**src/rtl/pe_logic_reduce.sv**
```systemverilog
// Reduction stage after the PE logical unit: folds each in_last-delimited vector of packed
// complex words into one word (signed real max/min, bitwise OR/AND) plus beat count and arg-index.
module pe_logic_reduce #(
   parameter int F_DATA = 32,
   parameter int H_DATA = F_DATA / 2,
   parameter int LEN_W  = 8
) (
   input  logic              clock,
   input  logic              reset,
   input  logic              in_valid,
   output logic              in_ready,
   input  logic [F_DATA-1:0] in_data,
   input  logic              in_last,
   input  logic [1:0]        in_op,
   output logic              out_valid,
   input  logic              out_ready,
   output logic [F_DATA-1:0] out_data,
   output logic [LEN_W-1:0]  out_count,
   output logic [LEN_W-1:0]  out_index,
   output logic              out_sat
);

   typedef enum logic [1:0] {S_IDLE, S_ACC, S_DONE} state_t;

   localparam logic [1:0]       OP_MAX  = 2'd0;
   localparam logic [1:0]       OP_MIN  = 2'd1;
   localparam logic [1:0]       OP_OR   = 2'd2;
   localparam logic [1:0]       OP_AND  = 2'd3;
   localparam logic [LEN_W-1:0] CNT_MAX = '1;

   state_t              state_q;
   logic [F_DATA-1:0]   acc_q, acc_d;
   logic [1:0]          op_q;
   logic [LEN_W-1:0]    count_q;
   logic [LEN_W-1:0]    beat_idx_q;
   logic [LEN_W-1:0]    best_idx_q, best_idx_d;
   logic                sat_q;

   logic                fire;
   logic                cnt_at_max;
   logic [LEN_W-1:0]    beat_idx_inc;
   logic signed [H_DATA-1:0] in_re, acc_re;

   assign in_ready     = (state_q != S_DONE);
   assign out_valid    = (state_q == S_DONE);
   assign fire         = in_valid & in_ready;
   assign cnt_at_max   = (count_q == CNT_MAX);
   assign beat_idx_inc = (beat_idx_q == CNT_MAX) ? CNT_MAX : beat_idx_q + LEN_W'(1);
   assign in_re        = in_data[F_DATA-1:H_DATA];
   assign acc_re       = acc_q[F_DATA-1:H_DATA];

   // Strict compare on the real half only, so ties keep the earlier beat.
   always_comb begin
      acc_d      = acc_q;
      best_idx_d = best_idx_q;
      unique case (op_q)
         OP_MAX: begin
            if (in_re > acc_re) begin
               acc_d      = in_data;
               best_idx_d = beat_idx_inc;
            end
         end
         OP_MIN: begin
            if (in_re < acc_re) begin
               acc_d      = in_data;
               best_idx_d = beat_idx_inc;
            end
         end
         OP_OR:   acc_d = acc_q | in_data;
         OP_AND:  acc_d = acc_q & in_data;
         default: acc_d = acc_q;
      endcase
   end

   always_ff @(posedge clock) begin
      if (reset) begin
         state_q    <= S_IDLE;
         acc_q      <= '0;
         op_q       <= OP_MAX;
         count_q    <= '0;
         beat_idx_q <= '0;
         best_idx_q <= '0;
         sat_q      <= 1'b0;
      end else begin
         unique case (state_q)
            S_IDLE: begin
               if (fire) begin
                  acc_q      <= in_data;
                  op_q       <= in_op;
                  count_q    <= LEN_W'(1);
                  beat_idx_q <= '0;
                  best_idx_q <= '0;
                  sat_q      <= 1'b0;
                  state_q    <= in_last ? S_DONE : S_ACC;
               end
            end
            S_ACC: begin
               if (fire) begin
                  acc_q      <= acc_d;
                  best_idx_q <= best_idx_d;
                  beat_idx_q <= beat_idx_inc;
                  if (cnt_at_max) begin
                     sat_q <= 1'b1;
                  end else begin
                     count_q <= count_q + LEN_W'(1);
                  end
                  state_q <= in_last ? S_DONE : S_ACC;
               end
            end
            S_DONE: begin
               if (out_ready) begin
                  acc_q      <= '0;
                  count_q    <= '0;
                  best_idx_q <= '0;
                  sat_q      <= 1'b0;
                  state_q    <= S_IDLE;
               end
            end
            default: state_q <= S_IDLE;
         endcase
      end
   end

   assign out_data  = acc_q;
   assign out_count = count_q;
   assign out_index = best_idx_q;
   assign out_sat   = sat_q;

endmodule

```
**config.mk**
```make
export PLATFORM = asap7
export DESIGN_NAME = pe_logic_reduce
export DESIGN_NICKNAME = d
export VERILOG_FILES = /design/src/rtl/pe_logic_reduce.sv
export SDC_FILE = /design/constraint.sdc
export NUM_CORES = 1
export LEC_CHECK = 0
export ABC_AREA = 1
export BUFFER_PORTS_ARGS = -buffer_cell BUFx2_ASAP7_75t_R
export CORE_ASPECT_RATIO = 1.1
export CORE_MARGIN = 1.2
export CORE_UTILIZATION = 58
export CORNER = BC
export CTS_CLUSTER_DIAMETER = 40
export DETAILED_ROUTE_END_ITERATION = 6
export PLACE_DENSITY = 0.8
export SYNTH_ARGS = -nofsm -noshare
export SYNTH_HDL_FRONTEND = slang
export SYNTH_SLANG_ARGS = --single-unit
```
**constraint.sdc**
```tcl
# times in ps, capacitances in fF
create_clock -name clock -period 250 [get_ports clock]
set_input_delay 25 -clock clock [delete_from_list [all_inputs] [get_ports clock]]
set_output_delay 25 -clock clock [all_outputs]
set_load 2 [all_outputs]
```
==> metrics.md, run 1 <==
| Metric | Value |
|---|---|
| Top cell type's share of synthesized area | `0.247` |
| CTS tree | `built` |
| Critical path class | `reg2reg` |
| Yosys reg bits | `between 60 and 70` |
| Fin crit period | `between 200 and 250 ps` |
| Longest Clk Path Bufs | `2` |
| Cell accounting for the most synthesized area | `DFFHQNx1` |
| Area of the core | `120 sq um` |
| Unrepaired setup endpoints after global routing | `no` |
| Maximum vdd drop | `0.00762 V` |
| # diodes | `0` |
| Combinational power share | `0.322` |
| Main synth FF type | `DFFHQNx1` |
| Routed WL | `around 1.5 mm` |
| Slew Limit Fails | `0` |
| Residual DRC | `0` |
| Delay of the slowest cell on the worst path | `a little over 50 ps` |
| Commonest cells post-synth | `INVx1, NAND2x1, AOI21x1, DFFHQNx1, OAI21x1` |
| Mean Syn Cell Area | `~0.12 sq um` |
| Worst-margin pin slew | `about 120 ps` |
| Mapped Cells | `approximately 600` |
| Worst Hold Class | `in2reg` |
| Post-synth ARST share | `0` |
| Worst slew margin | `0.630` |
| M3 WL | `between 800 and 900 um` |
| Setup Viol. Count Final | `0` |
| Seq. cell area | `between 15 and 20 sq um` |
| Syn Nets | `roughly 640` |
| Yosys warns | `1` |
| Synth area leaders | `DFFHQNx1, AOI21x1, OAI21x1, NAND3x1, NAND2x1` |
| Share of cells above drive strength 1 | `0.327` |
| Leakage dissipation | `0.0517 uW` |
| M2 WL | `542 um` |
| M4 wire length | `roughly 120 um` |
| Overflow after GRT | `0` |
| TritonCTS Buffers | `9` |
| Final Hold Vio Count | `0` |
| Synth cell types | `29` |
| Area occupied by multi-input gates | `between 40 and 50 sq um` |
| WHS Endpoint | `out_index[1]` |
| Sw Share | `0.338` |
| R2r endpoint | `out_data[7]` |
| CTS sink count | `between 60 and 70` |
| Final setup TNS | `0 ps` |
| Fillers | `671` |
| Initial Util | `0.601` |
| Max Cap Viol | `0` |
| # IOs | `90` |
| Seq/Total Area, Yosys | `0.247` |
| Seq pwr share | `0.393` |
| Routed vias | `5550` |
| Cell family with most CP delay | `simple AND/OR/NAND/NOR gates` |
| Crit path arrival time | `273 ps` |
| FF-to-FF path depth | `11` |
| Die W | `13.0 um` |
| R2R setup slack | `approximately 8.8 ps` |
| Clk slew on worst S/H paths | `between 15 and 20 ps` |
| Reg2reg start | `out_data[28]` |
| Power per cell area | `12800 mW/mm^2` |
| Gr usage total | `0.103` |
| P_int | `between 600 and 700 uW` |
| Most frequent cell after synthesis | `INVx1` |
| Gpl congestion | `0.568` |
| Worst path cell trace | `XOR2x2 > NAND2x1 > NOR2x1 > NAND2x1 > AOI21x1 > OAI21x1 > NAND2x1 > AOI21x1 > BUFx3 > NAND3x1 > AOI21x1` |
| CP endpoint kind | `flip-flop` |
| Rows | `42` |
| Period utilization | `0.965` |
| WP data required | `approximately 280 ps` |
| Place WS | `15.0 ps` |
| Final worst clock skew | `2.69 ps` |
| Die extent in y | `roughly 14 um` |
| Initial DRC count | `86` |
| Worst setup SP type | `flip-flop` |
| Largest net degree at the start of global routing | `34` |
| Avg WL per Cell | `1.97 um` |
| Final Net Count | `between 700 and 800` |
| Clk pwr share | `0.284` |
| WHS Path Cells | `2` |
| Post-route ant nets | `0` |
| Worst skew pair latency | `between 40 and 50 ps` |
| Hold Startpoint | `reset` |
| Maximum fanout along the worst path | `11` |
| Switch Pwr | `approximately 360 uW` |
| Root Buffer | `BUFx4` |
| Pre-antenna DRT Iters | `4` |
| Global-route wire length before repair | `approximately 2.5 mm` |
| Status | `finished, final reports clean` |
| Synth Cell Area | `approximately 72 sq um` |
| Setup Fix Bufs, Post-CTS | `0` |
| Max Fclk | `4150 MHz` |
| Die ar. | `around 180 sq um` |
| Setup ws final | `roughly 9 ps` |
| Port Buffers | `a little under 90` |
| Routed vias/inst | `around 7` |
| Crit path buf inv count | `1` |
| Slowest-stage cell, CP | `DFFHQNx2` |
| H-tree depth | `3` |
| Hpwl dp | `around 1.1 mm` |
| Layout area overhead | `13.9%` |
| Vias in the first global route | `around 5400` |
metrics by stage:
| step | cells | utilization | power (uW) | area (sq um) | hold WS (ps) |
|---|---|---|---|---|---|
| after floorplan | 603 | - | 703 | 72.1 | 32.6 |
| after global placement | 760 | 0.667 | 760 | 80.1 | 35.8 |
| after global routing | 779 | 0.684 | 1080 | 82.1 | 3.11 |
| after CTS | 779 | 0.684 | 1050 | 82.1 | 2.33 |
| final | 779 | 0.684 | 1050 | 82.1 | 3.82 |
| after detailed placement | 760 | 0.667 | 764 | 80.1 | 37.5 |
placed cells by master, fill, tap and decap left out, types with 2 or more instances in the layout:
master and count:
AND2x2 18, AND3x1 10, AO21x1 35, AO32x1 13, AOI211x1 5, AOI21x1 61
BUFx12 2, BUFx2 96, BUFx3 15, BUFx4 9, BUFx6f 6, DFFHQNx1 58
DFFHQNx2 3, INVx1 80, INVx2 4, MAJx2 4, NAND2x1 71, NAND3x1 41
NOR2x1 32, OA211x2 22, OA21x2 9, OAI21x1 57, OR2x2 8, XNOR2x2 13
XOR2x2 16
routing by layer:
layer  vias to the layer above  share of wire  GRT usage
M2                        3033           0.35      0.218
M5                           0          0.037     0.0306
M3                         275           0.53      0.224
M4                          60          0.080     0.0266
M1                        2182              -          -
M6                           0              0          0
M7                           -              0          0
power groups by stage:
stage               clock network, uW  registers [uW]  logic (uW)
global placement                    0             426         334
floorplan                           0             422         281
finish                            300             415         340
CTS                               298             414         340
global route                      312             416         354
detailed placement                  0             427         337
registers in the layout (all words and copies together) (netlist names):
register / flops
out_sat: 1
op_q: 2
out_count: 8
out_index: 8
state_q: 2
beat_idx_q: 8
out_data: 32
cell type report:
type                       count  area share
clock buffer                  15      0.0209
multi-input combinational    421       0.578
inverter                      84      0.0454
timing repair buffer         114       0.109
tap                           84      0.0298
sequential                    61       0.217
how the worst max path moves through the flow:
stage | startpoint | end | depth (start not counted)
floorplan | out_data[30] | out_data[0] | 12
global placement | out_data[24] | out_index[1] | 11
detailed placement | out_data[30] | out_data[12] | 11
CTS | out_data[28] | out_data[12] | 11
global route | out_data[28] | out_data[7] | 11
finish | out_data[28] | out_data[7] | 11
logic make-up (layout without fill, tap and decap cells):
logic type / Yosys count / count (layout) / synth area share
flops: 61 / 61 / 0.247
simple gates: 184 / 184 / 0.267
buf+inv: 121 / 213 / 0.0958
compound gates: 203 / 203 / 0.317
xor+xnor: 30 / 30 / 0.0669
fa+ha+maj: 4 / 4 / 0.00728
repair_timing:
action | 4_1_cts | 5_1_grt
hold buffers | 4 | 0
resized for setup | 0 | 3
setup endpoints to repair | 0 | 16
hold endpoints to repair | 3 | 0
Power figures use the tool's default switching activity.
==> inputs of run 2 (changes only) <==
Settings changed: PLACE_DENSITY 0.8 to 0.87.
==> run 2 against run 1 <==
  * Critical path depth unchanged
  * Global-route usage decreased by 0.28 points
  * Hold slack gained 2.3 ps
  * Utilization grew 0.22 points
  * Sequential power hardly changed
  * Critical endpoint is now out_data[13]
  * Non-clock buffer count unchanged
  * Via count rose by 1.1%
  * Power is 3.1% higher
==> metrics.md, run 2 (synthesis gave the netlist of run 1 again) <==
| Metric | Value |
|---|---|
| CP endpoint kind | `flip-flop (unchanged)` |
| Max Fclk | `4130 MHz (was 4150 MHz)` |
| Avg WL per Cell | `1.89 um (was 1.97 um)` |
| Fillers | `603 (was 671)` |
| Worst skew pair latency | `47 ps (was 46 ps)` |
| Layout area overhead | `14.2% (was 13.9%)` |
| Commonest cells after routing, fill and taps aside | `BUFx2, INVx1, NAND2x1, AOI21x1, DFFHQNx1 (unchanged)` |
| Routed vias/inst | `7.19 (was 7.12)` |
| Share of cells above drive strength 1 | `0.328 (was 0.327)` |
| Worst Hold Class | `in2reg (unchanged)` |
| Slew Limit Fails | `0 (unchanged)` |
| Largest net degree at the start of global routing | `43 (was 34)` |
| Global-route wire length before repair | `2.44 mm (was 2.49 mm)` |
| Status | `finished, final reports clean (unchanged)` |
| Area of the core | `120 sq um (unchanged)` |
| Most common cell after layout, fill and taps aside | `BUFx2 (unchanged)` |
| Longest Clk Path Bufs | `2 (unchanged)` |
| Place WS | `9.33 ps (was 15.0 ps)` |
| Clk slew on worst S/H paths | `17 ps (was 15 ps)` |
| # diodes | `0 (unchanged)` |
| WP data required | `283 ps (was 282 ps)` |
| Unrepaired setup endpoints after global routing | `no (unchanged)` |
| Residual DRC | `0 (unchanged)` |
| Crit path arrival time | `276 ps (was 273 ps)` |
| Final Hold Vio Count | `0 (unchanged)` |
| Worst-margin pin slew | `145 ps (was 118 ps)` |
| Final setup TNS | `0 ps (unchanged)` |
| Routed WL | `1.47 mm (was 1.53 mm)` |
| Worst slew margin | `0.547 (was 0.630)` |
| Die ar. | `184 sq um (unchanged)` |
| Power per cell area | `13200 mW/mm^2 (was 12800 mW/mm^2)` |
| Gr usage total | `0.101 (was 0.103)` |
| Die extent in y | `14.1 um (unchanged)` |
| Period utilization | `0.970 (was 0.965)` |
| Overflow after GRT | `0 (unchanged)` |
| Max reg flops | `32 (unchanged)` |
| Final worst clock skew | `3.24 ps (was 2.69 ps)` |
| Seq pwr share | `0.381 (was 0.393)` |
| Hpwl dp | `1.12 mm (was 1.11 mm)` |
| Final Net Count | `730 (unchanged)` |
| TritonCTS Buffers | `9 (unchanged)` |
| Setup ws final | `7.59 ps (was 8.77 ps)` |
| Maximum fanout along the worst path | `23 (was 11)` |
| CTS tree | `built (unchanged)` |
| Switch Pwr | `374 uW (was 356 uW)` |
| H-tree depth | `3 (unchanged)` |
| Worst path cell trace | `XOR2x2 > NAND2x1 > NOR2x1 > NAND2x1 > AOI21x1 > OAI21x1 > NAND2x1 > AOI21x1 > BUFx6f > NAND3x1 > AOI21x1 (was XOR2x2 > NAND2x1 > NOR2x1 > NAND2x1 > AOI21x1 > OAI21x1 > NAND2x1 > AOI21x1 > BUFx3 > NAND3x1 > AOI21x1)` |
| Port Buffers | `89 (unchanged)` |
| # IOs | `90 (unchanged)` |
| Maximum vdd drop | `0.00645 V (was 0.00762 V)` |
| Gpl congestion | `0.560 (was 0.568)` |
| Combinational power share | `0.311 (was 0.322)` |
| Vias in the first global route | `5396 (was 5408)` |
| Routed vias | `5610 (was 5550)` |
| Delay of the slowest cell on the worst path | `51 ps (about the same)` |
| Max Cap Viol | `0 (unchanged)` |
| Sw Share | `0.343 (was 0.338)` |
| Rows | `42 (unchanged)` |
| R2R setup slack | `8 ps (was 9 ps)` |
| Clk pwr share | `0.308 (was 0.284)` |
| Worst setup SP type | `flip-flop (unchanged)` |
| Leakage dissipation | `0.0521 uW (was 0.0517 uW)` |
| Die W | `13.0 um (unchanged)` |
| CTS sink count | `61 (unchanged)` |
| Setup Viol. Count Final | `0 (unchanged)` |
| Slowest-stage cell, CP | `DFFHQNx2 (unchanged)` |
| Root Buffer | `BUFx4 (unchanged)` |
| Initial DRC count | `93 (was 86)` |
| Pre-antenna DRT Iters | `6 (was 4)` |
| P_int | `714 uW (was 698 uW)` |
| Critical path class | `reg2reg (unchanged)` |
| Initial Util | `0.601 (unchanged)` |
| Post-route ant nets | `0 (unchanged)` |
| Fin crit period | `242 ps (was 241 ps)` |
run 2: changes by cell type in the layout (fill, tap and decap cells not counted), sizes merged:
cell	previous run	this run
INV	84	88
BUF	129	126
run 2: path summary, 6_finish.rpt:
kind | depth (start not counted) | endpoint | from
setup / recovery | 11 | out_data[13] | out_data[30]
hold reg to reg | 1 | out_count[6] | out_count[6]
setup reg to reg | 11 | out_data[13] | out_data[30]
hold / removal | 3 | state_q[1] | in_last
run 2: timing repair:
action / in CTS / in global routing
setup buffers: 0 / 0
hold endpoints to repair: 3 / 0
hold buffers: 4 / 0
setup endpoints to repair: 0 / 13
gates resized for setup: 0 / 3
run 2: metal layers:
metal	vias to the layer above	part of all wire	GRT usage	routed length [um]
M1	2182	-	-	-
M2	3029	0.34	0.211	499
M3	333	0.51	0.213	754
M4	66	0.11	0.0328	160
M5	0	0.040	0.0297	59
M6	0	0	0	0
M7	-	0	0	0
run 2: area by class of cell:
type	count	area, sq um	share of cell area
multi-input cells	421	47.4	0.576
flip-flops and latches	61	17.8	0.216
repair buffers	114	8.97	0.109
inverters	84	3.73	0.0453
well taps	84	2.45	0.0297
clock buffers	12	1.66	0.0202
clock inverters	4	0.321	0.00389
run 2: power by group through the flow:
stage | combinational (uW) | sequential, uW | clock, uW
final | 339 | 414 | 335
after global placement | 332 | 426 | 0
after floorplan | 281 | 422 | 0
after global routing | 353 | 415 | 347
after CTS | 339 | 414 | 335
after detailed placement | 336 | 427 | 0
run 2: through the flow:
| step | hold WS (ps) | std cells | utilization | total power [uW] | instance area (sq um) |
|---|---|---|---|---|---|
| finish | 6.08 | 780 | 0.687 | 1090 | 82.4 |
| global route | 4.52 | 780 | 0.687 | 1120 | 82.4 |
| CTS | 4.88 | 780 | 0.686 | 1090 | 82.4 |
| detailed placement | 36.6 | 760 | 0.667 | 763 | 80.1 |
| global placement | 36.3 | 760 | 0.667 | 758 | 80.1 |
| floorplan | 32.6 | 603 | - | 703 | 72.1 |
run 2: worst max-delay path: cells and delay by family (launching register included):
family	cells	cell delay, ps
buffers and inverters	1	27
AND/OR/NAND/NOR	5	70
AO/OA/AOI/OAI	4	44
XOR/XNOR	1	25
flip-flops	1	51
==> inputs of run 3 (changes only) <==
Settings changed: SETUP_SLACK_MARGIN set to 40.0.
==> run 3 against run 2 <==
  * Global-route usage up 0.93 points
  * Flip-flop and latch count unchanged
  * Combinational power up 17%
  * Cell count up 4.1%
  * Sequential power about the same
  * Clock skew down 0.45 ps
  * Non-clock buffer count up 31
==> metrics.md, run 3 (synthesis gave the netlist of run 1 again) <==
| Metric | Value |
|---|---|
| Avg WL per Cell | `2.14 um (was 1.89 um)` |
| Die W | `13.0 um (unchanged)` |
| Final Hold Vio Count | `0 (unchanged)` |
| Clk slew on worst S/H paths | `17 ps (about the same)` |
| Port Buffers | `89 (unchanged)` |
| Worst slew margin | `0.643 (was 0.547)` |
| Leakage dissipation | `0.0622 uW (was 0.0521 uW)` |
| Period utilization | `0.948 (was 0.970)` |
| Slew Limit Fails | `0 (unchanged)` |
| Gpl congestion | `0.567 (was 0.560)` |
| Initial DRC count | `101 (was 93)` |
| Max Fclk | `4220 MHz (was 4130 MHz)` |
| Commonest cells after routing, fill and taps aside | `BUFx2, INVx1, NAND2x1, AOI21x1, OAI21x1 (was BUFx2, INVx1, NAND2x1, AOI21x1, DFFHQNx1)` |
| Sw Share | `0.321 (was 0.343)` |
| Post-route ant nets | `0 (unchanged)` |
| Worst skew pair latency | `47 ps (about the same)` |
| Uppermost layer routed | `M5 (unchanged)` |
| Setup Viol. Count Final | `0 (unchanged)` |
| Seq pwr share | `0.332 (was 0.381)` |
| P_int | `844 uW (was 714 uW)` |
| Power per cell area | `13800 mW/mm^2 (was 13200 mW/mm^2)` |
| Status | `finished, final reports clean (unchanged)` |
| CTS tree | `built (unchanged)` |
| Pre-antenna DRT Iters | `4 (was 6)` |
| Overflow after GRT | `0 (unchanged)` |
| Maximum fanout along the worst path | `7 (was 23)` |
| Final worst clock skew | `2.79 ps (was 3.24 ps)` |
| Share of cells above drive strength 1 | `0.407 (was 0.328)` |
| Global-route wire length before repair | `2.64 mm (was 2.44 mm)` |
| # diodes | `0 (unchanged)` |
| R2R setup slack | `13 ps (was 8 ps)` |
| M3 WL | `924 um (was 754 um)` |
| Root Buffer | `BUFx4 (unchanged)` |
| CTS sink count | `61 (unchanged)` |
| M2 WL | `554 um (was 499 um)` |
| Final Hold Slack | `3.08 ps (was 6.08 ps)` |
| Final setup TNS | `0 ps (unchanged)` |
| Layout Cells excl Fill | `812 (was 780)` |
| Placed inst area | `80.9 sq um (was 80.1 sq um)` |
| Clk pwr share | `0.349 (was 0.308)` |
| Gr usage total | `0.110 (was 0.101)` |
| Seq. cell area | `17.9 sq um (was 17.8 sq um)` |
| Post-route design area | `90.2 sq um (was 82.4 sq um)` |
| H-tree depth | `3 (unchanged)` |
| Area of the core | `120 sq um (unchanged)` |
| Combinational power share | `0.319 (was 0.311)` |
| CP endpoint kind | `flip-flop (unchanged)` |
| Fillers | `533 (was 603)` |
| Rows | `42 (unchanged)` |
| Hpwl dp | `1.13 mm (was 1.12 mm)` |
| Routed vias/inst | `7.27 (was 7.19)` |
| Worst-margin pin slew | `114 ps (was 145 ps)` |
| Final Net Count | `762 (was 730)` |
| Routed vias | `5904 (was 5610)` |
| Most common cell after layout, fill and taps aside | `BUFx2 (unchanged)` |
| Layout area overhead | `25.1% (was 14.2%)` |
| Maximum vdd drop | `0.00873 V (was 0.00645 V)` |
| Switch Pwr | `400 uW (was 374 uW)` |
| Max Cap Viol | `0 (unchanged)` |
| Worst Hold Class | `in2reg (unchanged)` |
| Placed cells | `763 (was 760)` |
| Routed WL | `1.74 mm (was 1.47 mm)` |
| Critical path class | `reg2reg (unchanged)` |
| Largest net degree at the start of global routing | `33 (was 43)` |
| Initial Util | `0.601 (unchanged)` |
| Max reg flops | `32 (unchanged)` |
| Longest Clk Path Bufs | `2 (unchanged)` |
| Unrepaired setup endpoints after global routing | `yes (was no)` |
| Crit path arrival time | `271 ps (was 276 ps)` |
| Vias in the first global route | `5655 (was 5396)` |
| Die extent in y | `14.1 um (unchanged)` |
| WP data required | `284 ps (was 283 ps)` |
| Worst setup SP type | `flip-flop (unchanged)` |
| Residual DRC | `0 (unchanged)` |
| Die ar. | `184 sq um (unchanged)` |
| Area occupied by multi-input gates | `50.3 sq um (was 47.4 sq um)` |
| # IOs | `90 (unchanged)` |
| TritonCTS Buffers | `9 (unchanged)` |
| Fin crit period | `237 ps (was 242 ps)` |
| M4 wire length | `179 um (was 160 um)` |
run 3: final timing paths:
check          startpoint      endpoint  cells past startpoint
max          out_data[26]  out_data[22]                     12
min                 reset  out_count[1]                      2
max reg2reg  out_data[26]  out_data[22]                     12
min reg2reg  out_count[6]  out_count[6]                      1
run 3: layout make-up:
class                   count  area share
multi-input cells         421       0.557
flip-flops and latches     61       0.199
repair buffers            145       0.145
inverters                  84      0.0422
clock buffers              15      0.0284
well taps                  84      0.0271
clock inverters             1     0.00129
repair inverters            1    0.000485
run 3: per-layer routing:
metal / vias up / global-route usage
M1: 2233 / -
M2: 3176 / 0.231
M3: 410 / 0.239
M4: 85 / 0.0257
M5: 0 / 0.0350
M6: 0 / 0
M7: - / 0
run 3: power groups by stage:
stage          sequential, uW  clock [uW]  combinational (uW)
4_1_cts                   413         434                 378
2_1_floorplan             422           0                 288
3_3_place_gp              426           0                 337
3_5_place_dp              427           0                 341
6_report                  413         434                 396
5_1_grt                   414         447                 409
run 3: what timing repair did:
action                     4_1_cts  5_1_grt
gates resized for setup         45       23
setup buffers                   19        5
pin swaps                        6       12
gates cloned                     3        2
hold buffers                     4        0
hold endpoints to repair         3        0
setup endpoints to repair       48       48
run 3: critical path, stage by stage, from the launching register on:
cell and delay [ps]:
DFFHQNx2 49, XNOR2x2 32, NOR2x2 12, NAND2x1 9
NOR2x1 10, OAI21x1 10, NAND2x1 11, AOI21x1 14
OAI21x1 17, BUFx6f 18, BUFx12f 15, NAND3x2 9
AOI21x1 10
run 3: through the flow:
step	utilization	power, uW	worst slack, ps
after global routing	0.752	1270	7.99
after global placement	0.674	762	7.97
after floorplan	-	710	24.9
final	0.752	1240	12.9
after detailed placement	0.674	768	3.64
after CTS	0.733	1220	19.4
